Note: the PDK is modified. The flow below ran on ASAP7 with modified .lib files, in which the cells' delays, pin capacitances and power were randomly rescaled. The results are therefore not those of the original ASAP7. The other PDK files (.lef, .gds, wire RC) are unchanged.

### src/rtl/eq_dsp_pkg.sv
// Shared definitions for the equalizer DSP blocks: sample format, default
// delay-line geometry and the tap-scan FSM encoding.
package eq_dsp_pkg;

    localparam int SAMPLE_W       = 16;
    localparam int DEFAULT_DEPTH  = 64;
    localparam int DEFAULT_NUM_CH = 2;

    typedef enum logic {
        ST_IDLE = 1'b0,
        ST_SCAN = 1'b1
    } scan_state_e;

    typedef logic signed [SAMPLE_W-1:0] sample_t;

    // A single-channel build still needs a 1-bit channel field.
    function automatic int chWidth(input int numCh);
        return (numCh > 1) ? $clog2(numCh) : 1;
    endfunction

endpackage

### src/rtl/tap_ring_buffer.sv
// One channel of history: DEPTH-entry circular buffer with write pointer,
// saturating fill count and NUM_RD asynchronous tap-fetch ports.
module tap_ring_buffer
    import eq_dsp_pkg::*;
#(
    parameter int DATA_W = SAMPLE_W,
    parameter int DEPTH  = DEFAULT_DEPTH,
    parameter int NUM_RD = 2,
    localparam int IDX_W = $clog2(DEPTH)
) (
    input  logic                     clk,
    input  logic                     rst_n,
    input  logic                     flush_i,
    input  logic                     wr_en_i,
    input  logic signed [DATA_W-1:0] wr_data_i,
    input  logic        [IDX_W-1:0]  rd_idx_i  [NUM_RD],
    output logic signed [DATA_W-1:0] rd_data_o [NUM_RD]
);

    localparam logic [IDX_W:0] FILL_FULL = (IDX_W+1)'(DEPTH);

    logic signed [DATA_W-1:0] mem_q [DEPTH];
    logic [IDX_W-1:0] wrPtr_q, wrPtr_d;
    logic [IDX_W:0]   fill_q, fill_d;

    always_comb begin
        wrPtr_d = wrPtr_q;
        fill_d  = fill_q;
        if (flush_i) begin
            wrPtr_d = '0;
            fill_d  = '0;
        end else if (wr_en_i) begin
            wrPtr_d = wrPtr_q + 1'b1;
            if (fill_q != FILL_FULL) begin
                fill_d = fill_q + 1'b1;
            end
        end
    end

    always_ff @(posedge clk or negedge rst_n) begin
        if (!rst_n) begin
            wrPtr_q <= '0;
            fill_q  <= '0;
        end else begin
            wrPtr_q <= wrPtr_d;
            fill_q  <= fill_d;
        end
    end

    // Storage needs no reset: entries beyond the fill count are never exposed.
    always_ff @(posedge clk) begin
        if (wr_en_i && !flush_i) begin
            mem_q[wrPtr_d] <= wr_data_i;
        end
    end

    for (genvar r = 0; r < NUM_RD; r++) begin : gRd
        assign rd_data_o[r] = ({1'b0, rd_idx_i[r]} < fill_q) ? mem_q[wrPtr_q - rd_idx_i[r]] : '0;
    end

endmodule

### src/rtl/multich_tap_delay_line.sv
// Multi-channel tap delay line: accepts one sample, then streams every tap newest-first.
// Define SYMMETRIC_TAP_EN to stream DEPTH/2 pre-added symmetric tap pairs instead.
module multich_tap_delay_line
    import eq_dsp_pkg::*;
#(
    parameter int DATA_W = SAMPLE_W,
    parameter int DEPTH  = DEFAULT_DEPTH,
    parameter int NUM_CH = DEFAULT_NUM_CH,
    localparam int CH_W  = chWidth(NUM_CH),
    localparam int IDX_W = $clog2(DEPTH),
`ifdef SYMMETRIC_TAP_EN
    localparam int TAP_W = DATA_W + 1,
    localparam int NTAP  = DEPTH / 2,
    localparam int NRD   = 2
`else
    localparam int TAP_W = DATA_W,
    localparam int NTAP  = DEPTH,
    localparam int NRD   = 1
`endif
) (
    input  logic              clk,
    input  logic              rst_n,
    input  logic              i_valid,
    output logic              o_ready,
    input  logic [CH_W-1:0]   i_ch,
    input  logic [DATA_W-1:0] i_sample,
    input  logic              i_flush,
    output logic              o_tap_valid,
    output logic              o_tap_last,
    output logic [IDX_W-1:0]  o_tap_idx,
    output logic [CH_W-1:0]   o_tap_ch,
    output logic [TAP_W-1:0]  o_tap,
    output logic              o_ch_err
);

    scan_state_e      state_q, state_d;
    logic [IDX_W-1:0] tapCnt_q, tapCnt_d;
    logic [CH_W-1:0]  scanCh_q, scanCh_d;
    logic             chErr_q, chErr_d;

    logic consume, chOk, accept, lastTap;
    logic [IDX_W-1:0]         rdIdx  [NRD];
    logic signed [DATA_W-1:0] rdData [NUM_CH][NRD];
    logic [TAP_W-1:0]         tapValue;

    assign o_ready = (state_q == ST_IDLE) & ~i_flush;
    assign chOk    = int'(i_ch) < NUM_CH;
    assign consume = i_valid & o_ready;
    assign accept  = consume & chOk;
    assign lastTap = (tapCnt_q == IDX_W'(NTAP - 1));

    for (genvar c = 0; c < NUM_CH; c++) begin : gCh
        tap_ring_buffer #(
            .DATA_W (DATA_W),
            .DEPTH  (DEPTH),
            .NUM_RD (NRD)
        ) uRing (
            .clk       (clk),
            .rst_n     (rst_n),
            .flush_i   (i_flush),
            .wr_en_i   (accept && (int'(i_ch) == c)),
            .wr_data_i (i_sample),
            .rd_idx_i  (rdIdx),
            .rd_data_o (rdData[c])
        );
    end

    assign rdIdx[0] = tapCnt_q;
`ifdef SYMMETRIC_TAP_EN
    // Mirror tap DEPTH-1-k is the bitwise complement of k for a power-of-2 depth.
    assign rdIdx[1] = ~tapCnt_q;
    assign tapValue = {rdData[scanCh_q][0][DATA_W-1], rdData[scanCh_q][0]}
                    + {rdData[scanCh_q][1][DATA_W-1], rdData[scanCh_q][1]};
`else
    assign tapValue = rdData[scanCh_q][0];
`endif

    always_ff @(posedge clk or negedge rst_n) begin
        if (!rst_n) begin
            state_q  <= ST_IDLE;
            tapCnt_q <= '0;
            scanCh_q <= '0;
            chErr_q  <= 1'b0;
        end else begin
            state_q  <= state_d;
            tapCnt_q <= tapCnt_d;
            scanCh_q <= scanCh_d;
            chErr_q  <= chErr_d;
        end
    end

    always_comb begin
        state_d  = state_q;
        tapCnt_d = tapCnt_q;
        scanCh_d = scanCh_q;
        chErr_d  = consume & ~chOk;
        if (i_flush) begin
            state_d  = ST_IDLE;
            tapCnt_d = '0;
        end else begin
            case (state_q)
                ST_IDLE: begin
                    if (accept) begin
                        state_d  = ST_SCAN;
                        tapCnt_d = '0;
                        scanCh_d = i_ch;
                    end
                end
                ST_SCAN: begin
                    if (lastTap) begin
                        state_d  = ST_IDLE;
                        tapCnt_d = '0;
                    end else begin
                        tapCnt_d = tapCnt_q + 1'b1;
                    end
                end
                default: state_d = ST_IDLE;
            endcase
        end
    end

    always_comb begin
        o_tap_valid = (state_q == ST_SCAN);
        o_tap_last  = o_tap_valid & lastTap;
        o_tap_idx   = o_tap_valid ? tapCnt_q : '0;
        o_tap_ch    = o_tap_valid ? scanCh_q : '0;
        o_tap       = o_tap_valid ? tapValue : '0;
        o_ch_err    = chErr_q;
    end

endmodule

### config.mk
export PLATFORM = asap7
export DESIGN_NAME = multich_tap_delay_line
export DESIGN_NICKNAME = d
export VERILOG_FILES = /design/src/rtl/eq_dsp_pkg.sv /design/src/rtl/tap_ring_buffer.sv /design/src/rtl/multich_tap_delay_line.sv
export SDC_FILE = /design/constraint.sdc
export NUM_CORES = 2
export LEC_CHECK = 0
export BUFFER_PORTS_ARGS = -buffer_cell BUFx2_ASAP7_75t_R
export CAP_MARGIN = 40
export CORE_ASPECT_RATIO = 0.9
export CORE_MARGIN = 2
export CORE_UTILIZATION = 35
export CORNER = WC
export CTS_BUF_LIST = BUFx8_ASAP7_75t_R
export CTS_CLUSTER_DIAMETER = 50
export CTS_CLUSTER_SIZE = 12
export DETAILED_ROUTE_END_ITERATION = 12
export HOLD_SLACK_MARGIN = 3.0
export PLACE_DENSITY_LB_ADDON = 0.05
export SLEW_MARGIN = 20
export SYNTH_ARGS = -nofsm -noshare
export SYNTH_HDL_FRONTEND = slang
export SYNTH_SLANG_ARGS = --single-unit
export WC_NLDM_LIB_FILES = /design/modified/asap7sc7p5t_AO_RVT_SS_nldm_211120.lib /design/modified/asap7sc7p5t_INVBUF_RVT_SS_nldm_220122.lib /design/modified/asap7sc7p5t_OA_RVT_SS_nldm_211120.lib /design/modified/asap7sc7p5t_SIMPLE_RVT_SS_nldm_211120.lib /design/modified/asap7sc7p5t_SEQ_RVT_SS_nldm_220123.lib
### constraint.sdc
# times in ps, capacitances in fF
create_clock -name clk -period 670 [get_ports clk]
set_input_delay 100.5 -clock clk [delete_from_list [all_inputs] [get_ports clk]]
set_output_delay 100.5 -clock clk [all_outputs]
set_load 10 [all_outputs]
### asap7_excerpts/config.mk
# Excerpt of asap7/config.mk
# The design's config.mk overrides what is set with ?=.
export DONT_USE_CELLS          = *x1p*_ASAP7* *xp*_ASAP7*
export DONT_USE_CELLS          += SDF* ICG*
export MIN_ROUTING_LAYER       ?= M2
export MIN_CLK_ROUTING_LAYER   ?= M4
export MAX_ROUTING_LAYER       ?= M7
### asap7_excerpts/tech.lef
# Excerpt of asap7/lef/asap7_tech_1x_201209.lef
LAYER M1
  TYPE ROUTING ;
  DIRECTION VERTICAL ;
  PITCH 0.036 ;
  WIDTH 0.018 ;
END M1
LAYER M2
  TYPE ROUTING ;
  DIRECTION HORIZONTAL ;
  WIDTH 0.018 ;
  PITCH 0.045 0.036 ;
END M2
LAYER M3
  TYPE ROUTING ;
  DIRECTION VERTICAL ;
  PITCH 0.036 ;
  WIDTH 0.018 ;
END M3
LAYER M4
  TYPE ROUTING ;
  DIRECTION HORIZONTAL ;
  PITCH 0.048 ;
  WIDTH 0.024 ;
END M4
LAYER M5
  TYPE ROUTING ;
  DIRECTION VERTICAL ;
  PITCH 0.048 ;
  WIDTH 0.024 ;
END M5
LAYER M6
  TYPE ROUTING ;
  DIRECTION HORIZONTAL ;
  PITCH 0.064 ;
  WIDTH 0.032 ;
END M6
LAYER M7
  TYPE ROUTING ;
  DIRECTION VERTICAL ;
  PITCH 0.064 ;
  WIDTH 0.032 ;
  TYPE ROUTING ;
  DIRECTION VERTICAL ;
END M7
# Excerpt of asap7/lef/asap7sc7p5t_28_R_1x_220121a.lef
SITE asap7sc7p5t
  CLASS CORE ;
  SIZE 0.054 BY 0.270 ;
END asap7sc7p5t
### asap7_excerpts/setRC.tcl
# Excerpt of asap7/setRC.tcl
# kohm/um and fF/um, for estimates until the routed wires are extracted.
set_layer_rc -layer M2 -resistance 4.62311E-02 -capacitance 1.84542E-01
set_layer_rc -layer M3 -resistance 3.63251E-02 -capacitance 1.53955E-01
set_layer_rc -layer M4 -resistance 2.03083E-02 -capacitance 1.89434E-01
set_layer_rc -layer M5 -resistance 1.93005E-02 -capacitance 1.71593E-01
set_layer_rc -layer M6 -resistance 1.18619E-02 -capacitance 1.76146E-01
set_layer_rc -layer M7 -resistance 1.25311E-02 -capacitance 1.47030E-01
set_wire_rc -signal -resistance 3.23151E-02 -capacitance 1.73323E-01
set_wire_rc -clock -resistance 5.13971E-02 -capacitance 1.44549E-01
### asap7_excerpts/modified/cells.lib
/* modified .lib (not the original values) */
/* An excerpt, not the whole library; the values are the modified ones that the flow read. It holds,
   for a selection of cell families, the type with the most total area after synthesis. Some cells
   of the worst setup path after synthesis are included. Some of that path's arcs have their delay
   table, with only the index points near the path's slews and loads. Where several tables fit an
   arc's edges, the slowest sets its delay; tables that set no delay on this path are left out.
   Further tables are examples, with their first few index points only. All files have the units and
   conditions of the first. Other cells, attributes and tables are omitted. */
/* /design/modified/asap7sc7p5t_AO_RVT_SS_nldm_211120.lib (modified) */
library (asap7sc7p5t_AO_RVT_SS_nldm_211120) {
  delay_model : table_lookup;
  capacitive_load_unit (1,ff);
  leakage_power_unit : "1pW";
  time_unit : "1ps";
  voltage_unit : "1V";
  nom_voltage : 0.63;
  lu_table_template (delay_template_7x7_x1) {
    variable_1 : input_net_transition;
    variable_2 : total_output_net_capacitance;
  }
  cell (AO21x1_ASAP7_75t_R) {
    area : 0.08748;
    leakage_power () {
      value : 1292.41;
    }
    pin (Y) {
      direction : output;
      function : "(A1 * A2) + (B)";
      max_capacitance : 46.08;
    }
    pin (A1) {
      direction : input;
      capacitance : 0.380734;
      rise_capacitance : 0.380734;
      fall_capacitance : 0.375224;
    }
    pin (A2) {
      direction : input;
      capacitance : 0.390906;
      rise_capacitance : 0.39073;
      fall_capacitance : 0.390906;
    }
    pin (B) {
      direction : input;
      capacitance : 0.391564;
      rise_capacitance : 0.388752;
      fall_capacitance : 0.391564;
    }
  }
  cell (AOI21x1_ASAP7_75t_R) {
    area : 0.11664;
    pin (Y) {
      direction : output;
      function : "(!A1 * !B) + (!A2 * !B)";
      max_capacitance : 23.04;
      timing () {
        related_pin : "A2";
        timing_sense : negative_unate;
        timing_type : combinational;
        cell_rise (delay_template_7x7_x1) {
          index_1 ("10, 20, 40");
          index_2 ("0.36, 0.72, 1.44");
          values ( \
            "8.06635, 9.42744, 12.1088", \
            "9.52592, 10.9168, 13.5975", \
            "11.5776, 13.2484, 16.3544" \
          );
        }
      }
    }
    pin (A1) {
      direction : input;
      capacitance : 0.761793;
      rise_capacitance : 0.755399;
      fall_capacitance : 0.761793;
    }
    pin (A2) {
      direction : input;
      capacitance : 0.65516;
      rise_capacitance : 0.65516;
      fall_capacitance : 0.653496;
    }
    pin (B) {
      direction : input;
      capacitance : 0.789099;
      rise_capacitance : 0.789099;
      fall_capacitance : 0.787538;
    }
  }
}
/* /design/modified/asap7sc7p5t_INVBUF_RVT_SS_nldm_220122.lib (modified) */
library (asap7sc7p5t_INVBUF_RVT_SS_nldm_211120) {
  lu_table_template (delay_template_7x7_x1) {
    variable_1 : input_net_transition;
    variable_2 : total_output_net_capacitance;
  }
  power_lut_template (power_template_7x7_x1) {
    variable_1 : input_transition_time;
    variable_2 : total_output_net_capacitance;
  }
  cell (BUFx2_ASAP7_75t_R) {
    area : 0.0729;
    leakage_power () {
      value : 1188.12;
    }
    pin (Y) {
      direction : output;
      function : "A";
      max_capacitance : 92.16;
      timing () {
        related_pin : "A";
        timing_sense : positive_unate;
        timing_type : combinational;
        cell_fall (delay_template_7x7_x1) {
          index_1 ("20, 40, 80, 160");
          index_2 ("1.44, 2.88, 5.76");
          values ( \
            "25.7076, 29.3335, 35.4956", \
            "31.1916, 34.8235, 40.9612", \
            "39.8472, 43.7198, 50.0936", \
            "51.1639, 55.4516, 62.1596" \
          );
        }
      }
      internal_power () {
        related_pin : "A";
        rise_power (power_template_7x7_x1) {
          index_1 ("5, 10, 20");
          index_2 ("1.44, 2.88, 5.76");
          values ( \
            "0.198554, 0.207598, 0.214675", \
            "0.195809, 0.20455, 0.211703", \
            "0.18977, 0.197177, 0.204728" \
          );
        }
      }
    }
    pin (A) {
      direction : input;
      capacitance : 0.460915;
      rise_capacitance : 0.460915;
      fall_capacitance : 0.460801;
    }
  }
  cell (INVx1_ASAP7_75t_R) {
    area : 0.04374;
    leakage_power () {
      value : 919.305;
    }
    pin (Y) {
      direction : output;
      function : "!A";
      max_capacitance : 46.08;
      timing () {
        related_pin : "A";
        timing_sense : negative_unate;
        timing_type : combinational;
        cell_fall (delay_template_7x7_x1) {
          index_1 ("80, 160");
          index_2 ("2.88, 5.76");
          values ( \
            "40.5056, 56.4365", \
            "55.285, 77.8984" \
          );
        }
      }
    }
    pin (A) {
      direction : input;
      capacitance : 0.526677;
      rise_capacitance : 0.526677;
      fall_capacitance : 0.526082;
    }
  }
}
/* /design/modified/asap7sc7p5t_OA_RVT_SS_nldm_211120.lib (modified) */
library (asap7sc7p5t_OA_RVT_SS_nldm_211120) {
  lu_table_template (delay_template_7x7_x1) {
    variable_1 : input_net_transition;
    variable_2 : total_output_net_capacitance;
  }
  cell (OA21x2_ASAP7_75t_R) {
    area : 0.10206;
    leakage_power () {
      value : 2221.16;
    }
    pin (Y) {
      direction : output;
      function : "(A1 * B) + (A2 * B)";
      max_capacitance : 92.16;
    }
    pin (A1) {
      direction : input;
      capacitance : 0.456574;
      rise_capacitance : 0.452415;
      fall_capacitance : 0.456574;
    }
    pin (A2) {
      direction : input;
      capacitance : 0.483202;
      rise_capacitance : 0.483202;
      fall_capacitance : 0.482509;
    }
    pin (B) {
      direction : input;
      capacitance : 0.473131;
      rise_capacitance : 0.473131;
      fall_capacitance : 0.467737;
    }
  }
  cell (OA22x2_ASAP7_75t_R) {
    area : 0.1458;
    pin (Y) {
      direction : output;
      function : "(A1 * B1) + (A1 * B2) + (A2 * B1) + (A2 * B2)";
      max_capacitance : 92.16;
      timing () {
        related_pin : "B2";
        timing_sense : positive_unate;
        timing_type : combinational;
        when : "(A1 * !A2 * !B1)";
        cell_fall (delay_template_7x7_x1) {
          index_1 ("5, 10, 20");
          index_2 ("1.44, 2.88");
          values ( \
            "36.7766, 42.0163", \
            "38.0089, 43.2491", \
            "40.6746, 45.909" \
          );
        }
      }
    }
    pin (A1) {
      direction : input;
      capacitance : 0.449903;
      rise_capacitance : 0.446232;
      fall_capacitance : 0.449903;
    }
    pin (A2) {
      direction : input;
      capacitance : 0.483857;
      rise_capacitance : 0.483798;
      fall_capacitance : 0.483857;
    }
    pin (B1) {
      direction : input;
      capacitance : 0.410067;
      rise_capacitance : 0.410067;
      fall_capacitance : 0.40972;
    }
    pin (B2) {
      direction : input;
      capacitance : 0.456873;
      rise_capacitance : 0.456873;
      fall_capacitance : 0.452245;
    }
  }
}
/* /design/modified/asap7sc7p5t_SIMPLE_RVT_SS_nldm_211120.lib (modified) */
library (asap7sc7p5t_SIMPLE_RVT_SS_nldm_211120) {
  lu_table_template (delay_template_7x7_x1) {
    variable_1 : input_net_transition;
    variable_2 : total_output_net_capacitance;
  }
  power_lut_template (power_template_7x7_x1) {
    variable_1 : input_transition_time;
    variable_2 : total_output_net_capacitance;
  }
  cell (AND3x1_ASAP7_75t_R) {
    area : 0.08748;
    leakage_power () {
      value : 1794.28;
    }
    pin (Y) {
      direction : output;
      function : "(A * B * C)";
      max_capacitance : 46.08;
      timing () {
        related_pin : "A";
        timing_sense : positive_unate;
        timing_type : combinational;
        cell_rise (delay_template_7x7_x1) {
          index_1 ("5, 10, 20");
          index_2 ("0.72, 1.44, 2.88");
          values ( \
            "17.476, 20.6552, 26.1705", \
            "18.1357, 21.2961, 26.8272", \
            "19.6478, 22.8175, 28.3447" \
          );
        }
      }
      internal_power () {
        related_pin : "C";
        rise_power (power_template_7x7_x1) {
          index_1 ("5, 10, 20");
          index_2 ("0.72, 1.44, 2.88");
          values ( \
            "0.0710785, 0.0737198, 0.0764357", \
            "0.0693822, 0.0719648, 0.0746779", \
            "0.0670193, 0.0694384, 0.0720933" \
          );
        }
      }
    }
    pin (A) {
      direction : input;
      capacitance : 0.384068;
      rise_capacitance : 0.382932;
      fall_capacitance : 0.384068;
    }
    pin (B) {
      direction : input;
      capacitance : 0.357793;
      rise_capacitance : 0.357793;
      fall_capacitance : 0.351389;
    }
    pin (C) {
      direction : input;
      capacitance : 0.35724;
      rise_capacitance : 0.35724;
      fall_capacitance : 0.349598;
    }
  }
  cell (FAx1_ASAP7_75t_R) {
    area : 0.20412;
    pin (CON) {
      direction : output;
      function : "(!A * !B) + (!A * !CI) + (!B * !CI)";
      max_capacitance : 46.08;
    }
    pin (SN) {
      direction : output;
      function : "(A * B * !CI) + (A * !B * CI) + (!A * B * CI) + (!A * !B * !CI)";
      max_capacitance : 46.08;
      timing () {
        related_pin : "A";
        timing_sense : positive_unate;
        timing_type : combinational;
        when : "(!B * CI)";
        cell_rise (delay_template_7x7_x1) {
          index_1 ("40, 80, 160");
          index_2 ("2.88, 5.76");
          values ( \
            "68.8081, 113.945", \
            "74.4004, 119.854", \
            "84.995, 131.113" \
          );
        }
      }
    }
    pin (A) {
      direction : input;
      capacitance : 1.34514;
      rise_capacitance : 1.34514;
      fall_capacitance : 1.3425;
    }
    pin (B) {
      direction : input;
      capacitance : 1.47182;
      rise_capacitance : 1.471;
      fall_capacitance : 1.47182;
    }
    pin (CI) {
      direction : input;
      capacitance : 1.11688;
      rise_capacitance : 1.1132;
      fall_capacitance : 1.11688;
    }
  }
  cell (MAJx2_ASAP7_75t_R) {
    area : 0.13122;
    leakage_power () {
      value : 3632.38;
    }
    pin (Y) {
      direction : output;
      function : "(A * B) + (A * C) + (B * C)";
      max_capacitance : 92.16;
    }
    pin (A) {
      direction : input;
      capacitance : 0.444704;
      rise_capacitance : 0.444475;
      fall_capacitance : 0.444704;
    }
    pin (B) {
      direction : input;
      capacitance : 0.836984;
      rise_capacitance : 0.830264;
      fall_capacitance : 0.836984;
    }
    pin (C) {
      direction : input;
      capacitance : 0.706097;
      rise_capacitance : 0.706097;
      fall_capacitance : 0.704731;
    }
  }
  cell (NAND2x1_ASAP7_75t_R) {
    area : 0.08748;
    leakage_power () {
      value : 775.124;
    }
    pin (Y) {
      direction : output;
      function : "(!A) + (!B)";
      max_capacitance : 46.08;
      timing () {
        related_pin : "A";
        timing_sense : negative_unate;
        timing_type : combinational;
        cell_rise (delay_template_7x7_x1) {
          index_1 ("5, 10");
          index_2 ("0.72, 1.44");
          values ( \
            "11.3222, 14.9123", \
            "12.5658, 16.1867" \
          );
        }
      }
    }
    pin (A) {
      direction : input;
      capacitance : 0.601184;
      rise_capacitance : 0.601184;
      fall_capacitance : 0.580073;
    }
    pin (B) {
      direction : input;
      capacitance : 0.600889;
      rise_capacitance : 0.600829;
      fall_capacitance : 0.600889;
    }
  }
  cell (NOR2x1_ASAP7_75t_R) {
    area : 0.08748;
    leakage_power () {
      value : 1311.95;
    }
    pin (Y) {
      direction : output;
      function : "(!A * !B)";
      max_capacitance : 46.08;
      timing () {
        related_pin : "A";
        timing_sense : negative_unate;
        timing_type : combinational;
        cell_rise (delay_template_7x7_x1) {
          index_1 ("5, 10, 20");
          index_2 ("0.72, 1.44, 2.88");
          values ( \
            "8.64571, 11.5288, 17.232", \
            "9.65762, 12.5621, 18.2887", \
            "11.4094, 14.3355, 20.097" \
          );
        }
      }
    }
    pin (A) {
      direction : input;
      capacitance : 0.73336;
      rise_capacitance : 0.712212;
      fall_capacitance : 0.73336;
    }
    pin (B) {
      direction : input;
      capacitance : 0.74541;
      rise_capacitance : 0.74541;
      fall_capacitance : 0.744066;
    }
  }
  cell (OR3x1_ASAP7_75t_R) {
    area : 0.08748;
    pin (Y) {
      direction : output;
      function : "(A) + (B) + (C)";
      max_capacitance : 46.08;
      timing () {
        related_pin : "B";
        timing_sense : positive_unate;
        timing_type : combinational;
        cell_fall (delay_template_7x7_x1) {
          index_1 ("5, 10, 20");
          index_2 ("0.72, 1.44");
          values ( \
            "30.5335, 34.504", \
            "31.3327, 35.303", \
            "32.846, 36.8204" \
          );
        }
      }
    }
    pin (A) {
      direction : input;
      capacitance : 0.362458;
      rise_capacitance : 0.362458;
      fall_capacitance : 0.36197;
    }
    pin (B) {
      direction : input;
      capacitance : 0.337196;
      rise_capacitance : 0.332844;
      fall_capacitance : 0.337196;
    }
    pin (C) {
      direction : input;
      capacitance : 0.33754;
      rise_capacitance : 0.331643;
      fall_capacitance : 0.33754;
    }
  }
  cell (OR4x1_ASAP7_75t_R) {
    area : 0.10206;
    leakage_power () {
      value : 754.053;
    }
    pin (Y) {
      direction : output;
      function : "(A) + (B) + (C) + (D)";
      max_capacitance : 46.08;
    }
    pin (A) {
      direction : input;
      capacitance : 0.365632;
      rise_capacitance : 0.365632;
      fall_capacitance : 0.363772;
    }
    pin (B) {
      direction : input;
      capacitance : 0.336521;
      rise_capacitance : 0.332297;
      fall_capacitance : 0.336521;
    }
    pin (C) {
      direction : input;
      capacitance : 0.333863;
      rise_capacitance : 0.328645;
      fall_capacitance : 0.333863;
    }
    pin (D) {
      direction : input;
      capacitance : 0.346464;
      rise_capacitance : 0.340092;
      fall_capacitance : 0.346464;
    }
  }
  cell (TIEHIx1_ASAP7_75t_R) {
    area : 0.04374;
    leakage_power () {
      value : 0.84639;
    }
    pin (H) {
      direction : output;
      function : "1";
    }
  }
  cell (XNOR2x2_ASAP7_75t_R) {
    area : 0.16038;
    leakage_power () {
      value : 2197.57;
    }
    pin (Y) {
      direction : output;
      function : "(A * B) + (!A * !B)";
      max_capacitance : 92.16;
      timing () {
        related_pin : "A";
        timing_sense : positive_unate;
        timing_type : combinational;
        when : "B";
        cell_rise (delay_template_7x7_x1) {
          index_1 ("5, 10, 20");
          index_2 ("1.44, 2.88, 5.76");
          values ( \
            "22.2359, 26.3395, 33.4299", \
            "23.1587, 27.2638, 34.3548", \
            "24.9774, 29.075, 36.1683" \
          );
        }
      }
    }
    pin (A) {
      direction : input;
      capacitance : 0.866103;
      rise_capacitance : 0.865322;
      fall_capacitance : 0.866103;
    }
    pin (B) {
      direction : input;
      capacitance : 0.824439;
      rise_capacitance : 0.824439;
      fall_capacitance : 0.742702;
    }
  }
}
/* /design/modified/asap7sc7p5t_SEQ_RVT_SS_nldm_220123.lib (modified) */
library (asap7sc7p5t_SEQ_RVT_SS_nldm_220123) {
  lu_table_template (delay_template_7x7) {
    variable_1 : input_net_transition;
    variable_2 : total_output_net_capacitance;
  }
  power_lut_template (passive_power_template_7x1) {
    variable_1 : input_transition_time;
  }
  cell (DFFASRHQNx1_ASAP7_75t_R) {
    area : 0.37908;
    pin (QN) {
      direction : output;
      function : "IQN";
      max_capacitance : 46.08;
      timing () {
        related_pin : "CLK";
        timing_sense : non_unate;
        timing_type : rising_edge;
        cell_fall (delay_template_7x7) {
          index_1 ("5, 10");
          index_2 ("2.88, 5.76, 11.52");
          values ( \
            "97.6604, 116.977, 147.683", \
            "99.405, 118.709, 149.449" \
          );
        }
      }
    }
    pin (CLK) {
      direction : input;
      capacitance : 0.364545;
      rise_capacitance : 0.364545;
      fall_capacitance : 0.364053;
    }
    pin (D) {
      direction : input;
      capacitance : 0.443361;
      rise_capacitance : 0.443361;
      fall_capacitance : 0.438222;
    }
    pin (RESETN) {
      direction : input;
      capacitance : 0.591381;
      rise_capacitance : 0.591381;
      fall_capacitance : 0.588895;
    }
    pin (SETN) {
      direction : input;
      capacitance : 0.862184;
      rise_capacitance : 0.862184;
      fall_capacitance : 0.861756;
    }
    ff (IQN,IQNN) {
      clear : "!SETN";
      clocked_on : "CLK";
      next_state : "!D";
      preset : "!RESETN";
    }
  }
  cell (DFFHQNx1_ASAP7_75t_R) {
    area : 0.2916;
    leakage_power () {
      value : 2424.14;
    }
    pin (QN) {
      direction : output;
      function : "IQN";
      max_capacitance : 46.08;
    }
    pin (CLK) {
      direction : input;
      capacitance : 0.375176;
      rise_capacitance : 0.375116;
      fall_capacitance : 0.375176;
      internal_power () {
        when : "(!D * !QN)";
        fall_power (passive_power_template_7x1) {
          index_1 ("5, 10, 20");
          values ( \
            "0.591206, 0.588451, 0.583084" \
          );
        }
      }
    }
    pin (D) {
      direction : input;
      capacitance : 0.44077;
      rise_capacitance : 0.44077;
      fall_capacitance : 0.435672;
    }
    ff (IQN,IQNN) {
      clocked_on : "CLK";
      next_state : "!D";
    }
  }
}
(results with the modified .lib)
Cells and area after synthesis, for the excerpt's cell types
{"cell": "DFFHQNx1", "n": 2048, "total_area_um2": 597.197}
{"cell": "BUFx2", "n": 2224, "total_area_um2": 162.130}
{"cell": "AND3x1", "n": 1647, "total_area_um2": 144.080}
{"cell": "AO21x1", "n": 1507, "total_area_um2": 131.832}
{"cell": "NOR2x1", "n": 1419, "total_area_um2": 124.134}
{"cell": "OA21x2", "n": 777, "total_area_um2": 79.301}
{"cell": "NAND2x1", "n": 740, "total_area_um2": 64.735}
{"cell": "OR4x1", "n": 302, "total_area_um2": 30.822}
{"cell": "OR3x1", "n": 347, "total_area_um2": 30.356}
{"cell": "DFFASRHQNx1", "n": 34, "total_area_um2": 12.889}
{"cell": "OA22x2", "n": 64, "total_area_um2": 9.331}
{"cell": "AOI21x1", "n": 37, "total_area_um2": 4.316}
{"cell": "XNOR2x2", "n": 24, "total_area_um2": 3.849}
{"cell": "INVx1", "n": 43, "total_area_um2": 1.881}
{"cell": "MAJx2", "n": 5, "total_area_um2": 0.656}
{"cell": "FAx1", "n": 2, "total_area_um2": 0.408}
{"cell": "TIEHIx1", "n": 1, "total_area_um2": 0.044}
{"cell": "types not in the excerpt (29)", "n": 1195, "total_area_um2": 135.200}
{"cell": "all cells", "n": 12416, "total_area_um2": 1533.160}

Slew, load and delay along the worst setup path after synthesis
No wires, ideal clock.
{"block": "synth_launch", "path_type": "reg-to-output", "launch_clk_at_ps": 0.0}
{"cell": "DFFASRHQNx1", "arc": "CLK to QN", "edges": "rise to fall", "input_transition_ps": 0.0, "fanout": 7, "output_load_fF": 3.53, "arc_delay_ps": 100.3}
{"cell": "INVx1", "arc": "A to Y", "edges": "fall to rise", "input_transition_ps": 62.2, "fanout": 8, "output_load_fF": 4.99, "arc_delay_ps": 53.8}
{"cell": "FAx1", "arc": "A to SN", "edges": "rise to rise", "input_transition_ps": 75.4, "fanout": 8, "output_load_fF": 3.75, "arc_delay_ps": 87.5}
{"cell": "INVx1", "arc": "A to Y", "edges": "rise to fall", "input_transition_ps": 104.8, "fanout": 8, "output_load_fF": 3.69, "arc_delay_ps": 50.1}
{"cell": "BUFx2", "arc": "A to Y", "edges": "fall to fall", "input_transition_ps": 55.2, "fanout": 10, "output_load_fF": 4.61, "arc_delay_ps": 41.9}
{"cell": "BUFx2", "arc": "A to Y", "edges": "fall to fall", "input_transition_ps": 24.2, "fanout": 10, "output_load_fF": 3.37, "arc_delay_ps": 31.5}
{"cell": "OR3x1", "arc": "B to Y", "edges": "fall to fall", "input_transition_ps": 18.9, "fanout": 1, "output_load_fF": 0.33, "arc_delay_ps": 30.5}
{"cell": "OA211x2", "arc": "C to Y", "edges": "fall to fall", "input_transition_ps": 10.8, "fanout": 1, "output_load_fF": 0.48, "arc_delay_ps": 49.3}
{"cell": "OA21x2", "arc": "A2 to Y", "edges": "fall to fall", "input_transition_ps": 18.2, "fanout": 1, "output_load_fF": 0.45, "arc_delay_ps": 33.6}
{"cell": "OA22x2", "arc": "B2 to Y", "edges": "fall to fall", "input_transition_ps": 12.1, "fanout": 1, "output_load_fF": 0.65, "arc_delay_ps": 35.7}
{"cell": "AOI21x1", "arc": "A2 to Y", "edges": "fall to rise", "input_transition_ps": 13.9, "fanout": 1, "output_load_fF": 0.73, "arc_delay_ps": 10.0}
{"cell": "OA31x2", "arc": "A2 to Y", "edges": "rise to rise", "input_transition_ps": 16.6, "fanout": 1, "output_load_fF": 10.00, "arc_delay_ps": 66.7}
{"block": "synth_path_end", "arrival_ps": 591.1, "t_required_ps": 569.5, "slack_ps": -21.6}

(results with the modified .lib)
==> impl_metrics.json <==
{
  "irDropWorstVdd_uv": 1720,
  "m4_wirelength_um": 3170,
  "diodes": 0,
  "dr.pass1.iters": 4,
  "rows": 231,
  "syn_to_final_growth_pct": -4.96,
  "cts_tree": "built",
  "grt_pass1_wl_um": 59400,
  "period_share": 1.22,
  "vias_per_cell": 8.90,
  "die-area_um2": 4930,
  "ios": 48,
  "dieHeight_um": 66.8,
  "status": "complete, but fails checks",
  "clock.fmax_mhz": 1220,
  "grt_max_degree": 60,
  "avgSynthCellArea_um2": 0.123,
  "grt_overflow": 0,
  "synth.distinct_cells": 46,
  "drtAntennaViolNets": 0,
  "core-area_um2": 4340,
  "max_slew_margin": 0.312,
  "drtIter0Drc": 1851,
  "finalHoldViolCount": 0,
  "vias": 101000,
  "synthesis.area_um2": 1530,
  "drive_gt1_frac": 0.204,
  "initial_core_util": 0.353,
  "fin_nets": 10600,
  "worst_slew_pin_slew_ps": 220,
  "cts_made_buffers": 195,
  "totalWireLength_um": 43000,
  "yosysSeqAreaShare": 0.398,
  "fillers": 19900,
  "port_buffers": 46,
  "worstSkewPairLatency_ps": 142,
  "p_leak_nw": 16800,
  "cp_max_fo": 26,
  "critPathKind": "register to output port",
  "drc": 0,
  "postSynthCellCount": 12400,
  "final_cell_mix": "2,048 x DFFHQNx1, 1,646 x AND3x1, 1,507 x AO21x1, 1,419 x NOR2x1, 777 x OA21x2",
  "multi_input_area_um2": 718,
  "cp-end-kind": "output port",
  "wl_m3_um": 18400,
  "synth_seq_cells": 2082,
  "yosys_warnings": 1,
  "gp_congestion": 0.569,
  "worstHoldPathType": "input pin to async pin",
  "layout_min_cycle_time_ps": 819,
  "layout_commonest_cell": "DFFHQNx1",
  "clock-sinks": 2082,
  "tns_ps": -2198,
  "setup_ws_ps": -149,
  "worstPathRequired_ps": 570,
  "grt_pass1_vias": 85500,
  "p_total_mw": 6.95,
  "drv_cap": 0,
  "dpl.hpwl_um": 26800,
  "cts.path.max_buffers": 4,
  "setup_viol": 16,
  "wl_per_cell_um": 3.80,
  "drt-m2-wl_um": 20700,
  "cp.arrival_ps": 718,
  "cp-start-kind": "register",
  "seqCellArea_um2": 610,
  "track_usage": 0.0989,
  "fp.dieW_um": 73.8,
  "skew_ps": 10.7,
  "rsz0062_at_grt": "true",
  "cts-root-buf": "BUFx8",
  "violations": "negative setup slack",
  "clk_pin_slew_ps": 21,
  "slew_viol_final": 0,
  "htree_levels": 4,
  "power_density_nw_per_um2": 4770
}
worst max-delay path, cell delays in order (launching register included):
cell	delay (ps)
DFFASRHQNx1	95
INVx3	22
AND2x2	19
FAx1	40
BUFx3	36
INVx8	20
BUFx12f	30
BUFx3	37
BUFx3	26
AND3x1	12
OR5x1	51
OA21x2	26
OA22x2	44
AOI21x1	12
OA31x2	47
BUFx6f	32
repair_timing:
| item | in CTS | in global routing |
|---|---|---|
| pin swaps | 24 | 25 |
| resized for setup | 117 | 45 |
| setup buffers | 8 | 10 |
| setup endpoints to repair | 16 | 16 |
| gates cloned | 6 | 7 |
| endpoints found under the hold margin | 109 | 13 |
| hold buffers | 21 | 3 |
flip-flops by register name, indices dropped and copies added (netlist names):
name and flops:
o_tap_valid 1, gCh.uRing.fill_q 14, rdIdx 6, scanCh_q 1
gCh.uRing.mem_q 2048, gCh.uRing.wrPtr_q 12
stage by stage:
step | utilization | cells | worst slack, ps | area (um^2) | hold WS (ps)
floorplan | - | 12400 | 4.82 | 1530 | 73.9
global placement | 0.324 | 11000 | -40.2 | 1410 | 75.6
detailed placement | 0.324 | 11000 | -33.6 | 1410 | 75.4
CTS | 0.334 | 11300 | -175 | 1450 | 3.47
global route | 0.335 | 11300 | -186 | 1460 | 8.66
finish | 0.335 | 11300 | -149 | 1460 | 28.5
cell type report:
class	instances	share of cell area
Multi-Input combinational cell	7673	0.493
Sequential cell	2082	0.419
Timing Repair Buffer	567	0.0473
Clock buffer	198	0.0238
Tap cell	695	0.0139
Inverter	46	0.00158
Tie cell	35	0.00105
Clock inverter	18	0.00103
report_power, final:
group	switching [mW]	total (mW)	internal, mW
clock network	0.882	2.03	1.15
logic	0.529	1.02	0.481
registers	0.0238	3.90	3.87
total	1.43	6.95	5.50
per-layer routing:
metal,GRT usage,share of wire
M3,0.179,0.43
M7,0,0
M2,0.271,0.48
M5,0.0115,0.015
M4,0.0226,0.074
M6,0,0
worst paths after layout:
path	startpoint	end	slack, ps	cells after the start
worst max-delay path	rdIdx[0]	o_tap[5]	-149	15
worst min-delay path	rst_n	gCh[1].uRing.fill_q[1]	28	3
worst max register to register	gCh[0].uRing.wrPtr_q[0]	gCh[0].uRing.mem_q[48][14]	91	9
worst min register to register	gCh[0].uRing.mem_q[3][14]	gCh[0].uRing.mem_q[3][14]	76	2
max in group asynchronous	rst_n	gCh[0].uRing.fill_q[6]	592	3
min in group clk	i_sample[9]	gCh[1].uRing.mem_q[33][9]	31	3
cell usage after synthesis, drive strengths merged:
cell type / n / area [um^2]
BUF: 2613 / 203
DFFHQN: 2048 / 597
AND3: 1647 / 144
AO21: 1507 / 132
NOR2: 1419 / 124
OA21: 777 / 79.3
NAND2: 760 / 67.7
OR3: 347 / 30.4
AND2: 311 / 28.3
OR4: 302 / 30.8
OR5: 118 / 13.8
OA211: 93 / 10.8
OA22: 64 / 9.33
INV: 46 / 2.08
AND4: 41 / 4.18
OR2: 39 / 3.41
AOI21: 37 / 4.32
DFFASRHQN: 34 / 12.9
AOI22: 33 / 4.81
AOI211: 32 / 5.60
XNOR2: 26 / 4.20
AOI221: 21 / 4.29
OAI21: 21 / 2.45
OA31: 17 / 3.72
AO211: 16 / 3.73
AO32: 16 / 1.87
XOR2: 7 / 1.12
AND5: 6 / 1.05
AO221: 5 / 0.729
MAJ: 5 / 0.656
FA: 2 / 0.408
NOR3: 2 / 0.321
AO22: 1 / 0.131
OA221: 1 / 0.233
TIEHI: 1 / 0.0437
TIELO: 1 / 0.0437
cells by family (layout without fill, tap and decap cells):
logic type / Yosys count / count (layout) / share of synthesized area
and+or+nand+nor: 4992 / 4992 / 0.292
DFF: 2082 / 2082 / 0.398
adders and majority gates: 7 / 7 / 0.000694
other: 2 / 35 / 0.0000571
xor gates and xnor gates: 33 / 33 / 0.00347
buffers and inverters: 2659 / 829 / 0.134
AOI/OAI and AO/OA: 2641 / 2641 / 0.172
No activity file was read; power rests on OpenSTA's default activity.
